===== src/rtl/rvga_types.sv =====
`default_nettype none
// +------------------------------------------------------------------------+
// | rvga_types : shared rvga register/word types and forwarding entry      |
// | Rev 1.0                                                                |
// +------------------------------------------------------------------------+
package rvga_types;

  typedef logic [4:0]  rvga_reg;
  typedef logic [31:0] rvga_word;

  typedef struct packed {
    logic     v;
    rvga_reg  rd;
    logic     rd_w_v;
    logic     rd_data_v;
    rvga_word rd_data;
  } rvga_fwd_entry;

endpackage
`default_nettype wire


===== src/rtl/rvga_fwd_match.sv =====
`default_nettype none
// +------------------------------------------------------------------------+
// | rvga_fwd_match : youngest-match forwarding search over queue entries   |
// | Rev 1.0                                                                |
// +------------------------------------------------------------------------+
module rvga_fwd_match
  import rvga_types::*;
#(
  parameter int  DEPTH = 4,
  localparam int PTR_W = (DEPTH > 1) ? $clog2(DEPTH) : 1
) (
  input  rvga_fwd_entry    entries_i [DEPTH],
  input  logic [PTR_W-1:0] rd_ptr_i,
  input  rvga_reg          rs_i,
  output logic             hit_o,
  output logic             data_v_o,
  output rvga_word         data_o
);

  logic [PTR_W:0]   sum;
  logic [PTR_W-1:0] idx;

  // Walk oldest to youngest; a later match overwrites, so the youngest wins.
  always_comb begin
    hit_o    = 1'b0;
    data_v_o = 1'b0;
    data_o   = '0;
    sum      = '0;
    idx      = '0;
    for (int i = 0; i < DEPTH; i++) begin
      sum = {1'b0, rd_ptr_i} + (PTR_W+1)'(i);
      if (sum >= (PTR_W+1)'(DEPTH)) begin
        sum = sum - (PTR_W+1)'(DEPTH);
      end
      idx = sum[PTR_W-1:0];
      if (entries_i[idx].v && entries_i[idx].rd_w_v &&
          (entries_i[idx].rd == rs_i) && (rs_i != '0)) begin
        hit_o    = 1'b1;
        data_v_o = entries_i[idx].rd_data_v;
        data_o   = entries_i[idx].rd_data;
      end
    end
  end

endmodule
`default_nettype wire


===== src/rtl/rvga_cword_queue.sv =====
`default_nettype none
// +------------------------------------------------------------------------+
// | rvga_cword_queue : ready/valid control-word queue with flush and       |
// |                    youngest-match register forwarding lookups          |
// | Rev 1.0                                                                |
// +------------------------------------------------------------------------+
module rvga_cword_queue
  import rvga_types::*;
#(
  parameter int  WIDTH   = 256,
  parameter int  DEPTH   = 4,
  parameter int  NUM_LKP = 2,
  localparam int PTR_W   = (DEPTH > 1) ? $clog2(DEPTH) : 1,
  localparam int CNT_W   = $clog2(DEPTH + 1)
) (
  input  logic                 clk_i,
  input  logic                 reset_i,
  input  logic                 flush_i,
  input  logic                 enq_v_i,
  output logic                 enq_ready_o,
  input  logic [WIDTH-1:0]     enq_cword_i,
  input  logic [4:0]           enq_rd_i,
  input  logic                 enq_rd_w_v_i,
  input  logic                 enq_rd_data_v_i,
  input  logic [31:0]          enq_rd_data_i,
  output logic                 deq_v_o,
  input  logic                 deq_ready_i,
  output logic [WIDTH-1:0]     deq_cword_o,
  output logic [31:0]          deq_rd_data_o,
  output logic [CNT_W-1:0]     count_o,
  input  logic [NUM_LKP*5-1:0] lkp_rs_i,
  output logic [NUM_LKP-1:0]   lkp_hit_o,
  output logic [NUM_LKP-1:0]   lkp_data_v_o,
  output logic [NUM_LKP*32-1:0] lkp_data_o
);

  logic [PTR_W-1:0] wr_ptr_q, wr_ptr_d;
  logic [PTR_W-1:0] rd_ptr_q, rd_ptr_d;
  logic [CNT_W-1:0] count_q, count_d;
  rvga_fwd_entry    entries_q [DEPTH];
  rvga_fwd_entry    entries_d [DEPTH];
  logic [WIDTH-1:0] payload_q [DEPTH];
  logic [WIDTH-1:0] payload_d [DEPTH];

  logic enq_fire;
  logic deq_fire;

  assign deq_v_o     = (count_q != '0);
  assign enq_ready_o = (count_q != CNT_W'(DEPTH));
  assign count_o     = count_q;
  assign enq_fire    = enq_v_i & enq_ready_o;
  assign deq_fire    = deq_v_o & deq_ready_i;

  assign deq_cword_o   = deq_v_o ? payload_q[rd_ptr_q] : '0;
  assign deq_rd_data_o = deq_v_o ? entries_q[rd_ptr_q].rd_data : '0;

  always_comb begin
    wr_ptr_d  = wr_ptr_q;
    rd_ptr_d  = rd_ptr_q;
    count_d   = count_q;
    entries_d = entries_q;
    payload_d = payload_q;
    if (flush_i) begin
      wr_ptr_d = '0;
      rd_ptr_d = '0;
      count_d  = '0;
      for (int i = 0; i < DEPTH; i++) begin
        entries_d[i].v = 1'b0;
      end
    end else begin
      // When both fire the queue is neither empty nor full, so wr_ptr != rd_ptr.
      if (enq_fire) begin
        entries_d[wr_ptr_q] = '{v: 1'b1, rd: enq_rd_i, rd_w_v: enq_rd_w_v_i,
                                rd_data_v: enq_rd_data_v_i, rd_data: enq_rd_data_i};
        payload_d[wr_ptr_q] = enq_cword_i;
        wr_ptr_d = (wr_ptr_q == PTR_W'(DEPTH - 1)) ? '0 : wr_ptr_q + PTR_W'(1);
      end
      if (deq_fire) begin
        entries_d[rd_ptr_q].v = 1'b0;
        rd_ptr_d = (rd_ptr_q == PTR_W'(DEPTH - 1)) ? '0 : rd_ptr_q + PTR_W'(1);
      end
      if (enq_fire && !deq_fire) begin
        count_d = count_q + CNT_W'(1);
      end else if (!enq_fire && deq_fire) begin
        count_d = count_q - CNT_W'(1);
      end
    end
  end

  always_ff @(posedge clk_i or posedge reset_i) begin
    if (reset_i) begin
      wr_ptr_q  <= '0;
      rd_ptr_q  <= '0;
      count_q   <= '0;
      entries_q <= '{default: '0};
    end else begin
      wr_ptr_q  <= wr_ptr_d;
      rd_ptr_q  <= rd_ptr_d;
      count_q   <= count_d;
      entries_q <= entries_d;
    end
  end

  // Payload is only observed behind a valid entry, so it needs no reset.
  always_ff @(posedge clk_i) begin
    payload_q <= payload_d;
  end

  for (genvar k = 0; k < NUM_LKP; k++) begin : g_lkp
    rvga_fwd_match #(
      .DEPTH (DEPTH)
    ) u_match (
      .entries_i (entries_q),
      .rd_ptr_i  (rd_ptr_q),
      .rs_i      (lkp_rs_i[5*k +: 5]),
      .hit_o     (lkp_hit_o[k]),
      .data_v_o  (lkp_data_v_o[k]),
      .data_o    (lkp_data_o[32*k +: 32])
    );
  end

endmodule
`default_nettype wire


===== config.mk =====
export PLATFORM = asap7
export DESIGN_NAME = rvga_cword_queue
export DESIGN_NICKNAME = d
export VERILOG_FILES = /design/src/rtl/rvga_types.sv /design/src/rtl/rvga_fwd_match.sv /design/src/rtl/rvga_cword_queue.sv
export SDC_FILE = /design/constraint.sdc
export NUM_CORES = 2
export LEC_CHECK = 0
export ABC_AREA = 0
export BUFFER_PORTS_ARGS = -buffer_cell BUFx2_ASAP7_75t_R
export CAP_MARGIN = 20
export CORE_MARGIN = 1.5
export CORE_UTILIZATION = 51
export CORNER = BC
export DETAILED_ROUTE_END_ITERATION = 10
export GPL_ROUTABILITY_DRIVEN = 0
export PLACE_DENSITY_LB_ADDON = 0.08
export SLEW_MARGIN = 20
export SYNTH_ARGS = -nofsm -noshare
export SYNTH_HDL_FRONTEND = slang
export SYNTH_HIERARCHICAL = 1
export SYNTH_MINIMUM_KEEP_SIZE = 0
export SYNTH_SLANG_ARGS = --single-unit

===== constraint.sdc =====
# times in ps, capacitances in fF
create_clock -name clk_i -period 530 [get_ports clk_i]
set_clock_uncertainty 20 [all_clocks]
set_input_delay 26.5 -clock clk_i [delete_from_list [all_inputs] [get_ports clk_i]]
set_output_delay 26.5 -clock clk_i [all_outputs]
set_load 1 [all_outputs]

==> results_dict.tcl <==
set metrics [dict create \
    clock_sinks 1191 \
    cts-htree-levels 3 \
    worst_pin_slew_ps 325.2 \
    critPathMaxFanout 87 \
    p_leak_nw 771.7 \
    outcome "finished, violations left" \
    seqPwrFrac_pct 37.7 \
    maxSlewViolCount 30 \
    synth_cells 8777 \
    routed-via-count 89618 \
    synth_area_um2 1011 \
    nNetsFinal 11464 \
    ys_top_cells_by_area "DFFHQNx1, OA21x2, OA211x2" \
    vdd_ir_drop_max_mv 5.326 \
    post-route-util_pct 62.38 \
    comb_power_share_pct 41.2 \
    via_per_inst 7.718 \
    dpl.cell_count 9348 \
    syn2layout_area_growth_pct 21.55 \
    p_clk_share_pct 21.1 \
    overflow 0 \
    failed_checks "max-slew violations, negative setup slack" \
    pre_cts_slack_ps 84.90 \
    fill_cells 10870 \
    cp-start-kind "register" \
    grt.total_usage_pct 15.23 \
    layout_commonest_cell "BUFx2" \
    power_switching_mw 4.720 \
    max-cap-violations 0 \
    max_freq_mhz 1818 \
    cts_buffers 66 \
    drtAntennaViolNets 0 \
    critical_path.max_stage_delay_ps 46 \
    placeableCoreArea_um2 1970 \
    layout-drive-gt1-share_pct 47.33 \
    crit_type "reg2out" \
    p_sw_share_pct 31.47 \
    ys_ff_latch 1191 \
    final-setup-viol-count 20 \
    io_buffers 670 \
    cp.arrival_ps 504 \
    syn_area_per_cell_um2 0.1152 \
    required_ps 484 \
    slew-limit-headroom_pct -1.625 \
    cts_tree "done" \
    hp-class "in2reg" \
    synth_cell_types 45 \
    rr_worst_depth 7 \
    route.detailed.drc 0 \
    p_int_mw 10.28 \
    crit_slowest_cell "DFFASRHQNx1" \
    synth_top_flop_cell "DFFHQNx1" \
    r2r_slack_ps 132 \
    grt_pass1_wl_um 44350 \
    period_share_pct 103.8 \
    fp.dieH_um 47.53 \
    yosysWarnings 34 \
    hold_viol 0 \
    r2r_end "payload_q[165]" \
    cp-endpoint "deq_cword_o[6]" \
    start_util_pct 51.32 \
    die_w_um 47.53 \
    path_cells "BUFx6f -> BUFx16f -> BUFx12f -> BUFx16f -> BUFx12f -> NAND2x1 -> OA211x2 -> OA21x2 -> BUFx2" \
    fin_cells 11611 \
    cts_setup_buffers 0 \
    clkSlewWorstSetupHoldPaths_ps 19 \
    async_flop_share_pct 14.02 \
    drt-pass1-iter-count 4 \
    hpwl_um 17480 \
    drt_iter0_drc 2017 \
    mostFrequentLayoutCells "BUFx2, INVx1, OA21x2" \
    clockBufferDepth 3 \
    routedWlPerCell_um 2.584 \
    grt_setup_unrepaired "yes" \
    period_needed_ps 550.2 \
    clk_latency_ps 79 \
    cp-end-kind "output pin" \
    grt_start_max_net_pins 155 \
    timing.rr.start "count_o[2]" \
    cp-startpoint "rd_ptr_q[0]" \
    grt_pass1_vias 79620 \
    synth_top_area_share_pct 29.53 \
    power_density_nw_per_um2 12210 \
    cts-root-buf "BUFx16f" \
    row_count 164 \
    setup_tns_ps -214.1 \
    wirelength_um 30000 \
    synth-seq-area-share_pct 35.79 \
    io_pins 671 \
    synth_top_area_cell "DFFHQNx1" \
    dieArea_um2 2259 \
    setup_ws_ps -20.20 \
    antenna_cells 0 \
]
-- cells by family after synthesis --
group	after synthesis	synth area share [%]
flops	1191	35.79
simple gates	2461	21.46
other cells	1	0.004326
xor+xnor	34	0.5479
buf+inv	2125	11.99
compound gates	2965	30.21
-- cell usage after synthesis (3+ instances only) --
cell type	n
AND2x2	169
AND3x1	533
AO21x1	864
AO21x2	102
AOI211x1	6
AOI21x1	25
AOI221x1	4
BUFx12f	3
BUFx2	647
BUFx3	128
BUFx4f	6
BUFx6f	24
DFFASRHQNx1	167
DFFHQNx1	1024
INVx1	1309
INVx3	5
INVx4	3
NAND2x1	891
NOR2x1	180
NOR3x1	10
OA211x2	715
OA21x2	1173
OAI21x1	3
OAI22x1	62
OR2x2	6
OR3x1	647
OR4x1	11
OR5x1	4
XNOR2x1	4
XNOR2x2	16
XOR2x2	12
-- critical path: cells and delay by family (launching register included) --
| family | cells | cell delay (ps) |
|---|---|---|
| buf+inv | 6 | 170 |
| flops | 1 | 46 |
| compound gates | 2 | 40 |
| simple gates | 1 | 31 |
-- power by group through the flow --
stage                     sequential [mW]  clock, mW  combinational [mW]
after floorplan                      5.72          0                4.71
after global placement               5.75          0                5.48
after detailed placement             5.76          0                5.51
after CTS                            5.65       3.16                6.03
after global routing                 5.70       3.25                6.44
final                                5.65       3.16                6.19
-- worst min path at each step --
| stage | startpoint | end | cells past startpoint | slack (ps) |
|---|---|---|---|---|
| after CTS | enq_cword_i[247] | payload_q[503] | 3 | -58 |
| after global routing | enq_cword_i[208] | payload_q[464] | 7 | -0.2 |
| final | enq_rd_data_i[25] | entries_q[105] | 6 | 0.9 |
| after detailed placement | entries_q[79] | entries_q[79] | 1 | 24 |
| after global placement | entries_q[79] | entries_q[79] | 1 | 24 |
| after floorplan | enq_rd_data_i[30] | entries_q[150] | 1 | 11 |
-- cell type report --
cell class,instances,area (um^2),area share (%)
repair buffers,2951,225.3,18.33
clock buffers,100,33.34,2.713
flip-flops and latches,1191,361.9,29.44
inverters,1317,58.00,4.719
multi-input cells,5460,529.3,43.06
well taps,411,11.98,0.9751
clock inverters,14,2.012,0.1637
tie cells,167,7.305,0.5943
-- state kept, by name (all words and copies together), names as in the netlist --
name and count:
count_o 3, entries_q 160, payload_q 1024, rd_ptr_q 2, wr_ptr_q 2
-- metrics by stage --
| stage | cell area, um^2 | total power, mW | hold WS, ps |
|---|---|---|---|
| 3_3_place_gp | 1031 | 11.23 | 23.54 |
| 6_report | 1229 | 15.00 | 0.9417 |
| 2_1_floorplan | 1018 | 10.43 | 11.38 |
| 5_1_grt | 1229 | 15.40 | -0.1625 |
| 4_1_cts | 1205 | 14.85 | -58.34 |
| 3_5_place_dp | 1031 | 11.27 | 23.71 |
-- repair_timing --
action,4_1_cts,5_1_grt
pin swaps,0,12
resized for setup,1,37
hold endpoints to repair,1250,444
setup endpoints to repair,14,115
hold buffers,1896,235
gates cloned,0,1
-- per-layer routing --
| layer | wire, um | part of all wire (%) | up-vias | global-route usage (%) |
|---|---|---|---|---|
| M1 | - | - | 33832 | - |
| M6 | 1 | 0.0033 | 0 | 0 |
| M2 | 10470 | 35 | 48640 | 34.98 |
| M5 | 829 | 2.8 | 6 | 2.936 |
| M4 | 3969 | 13 | 662 | 4.494 |
| M3 | 14730 | 49 | 6478 | 31.59 |
| M7 | 0 | 0 | - | 0 |
Note: power is estimated with default switching activity, not from simulation.
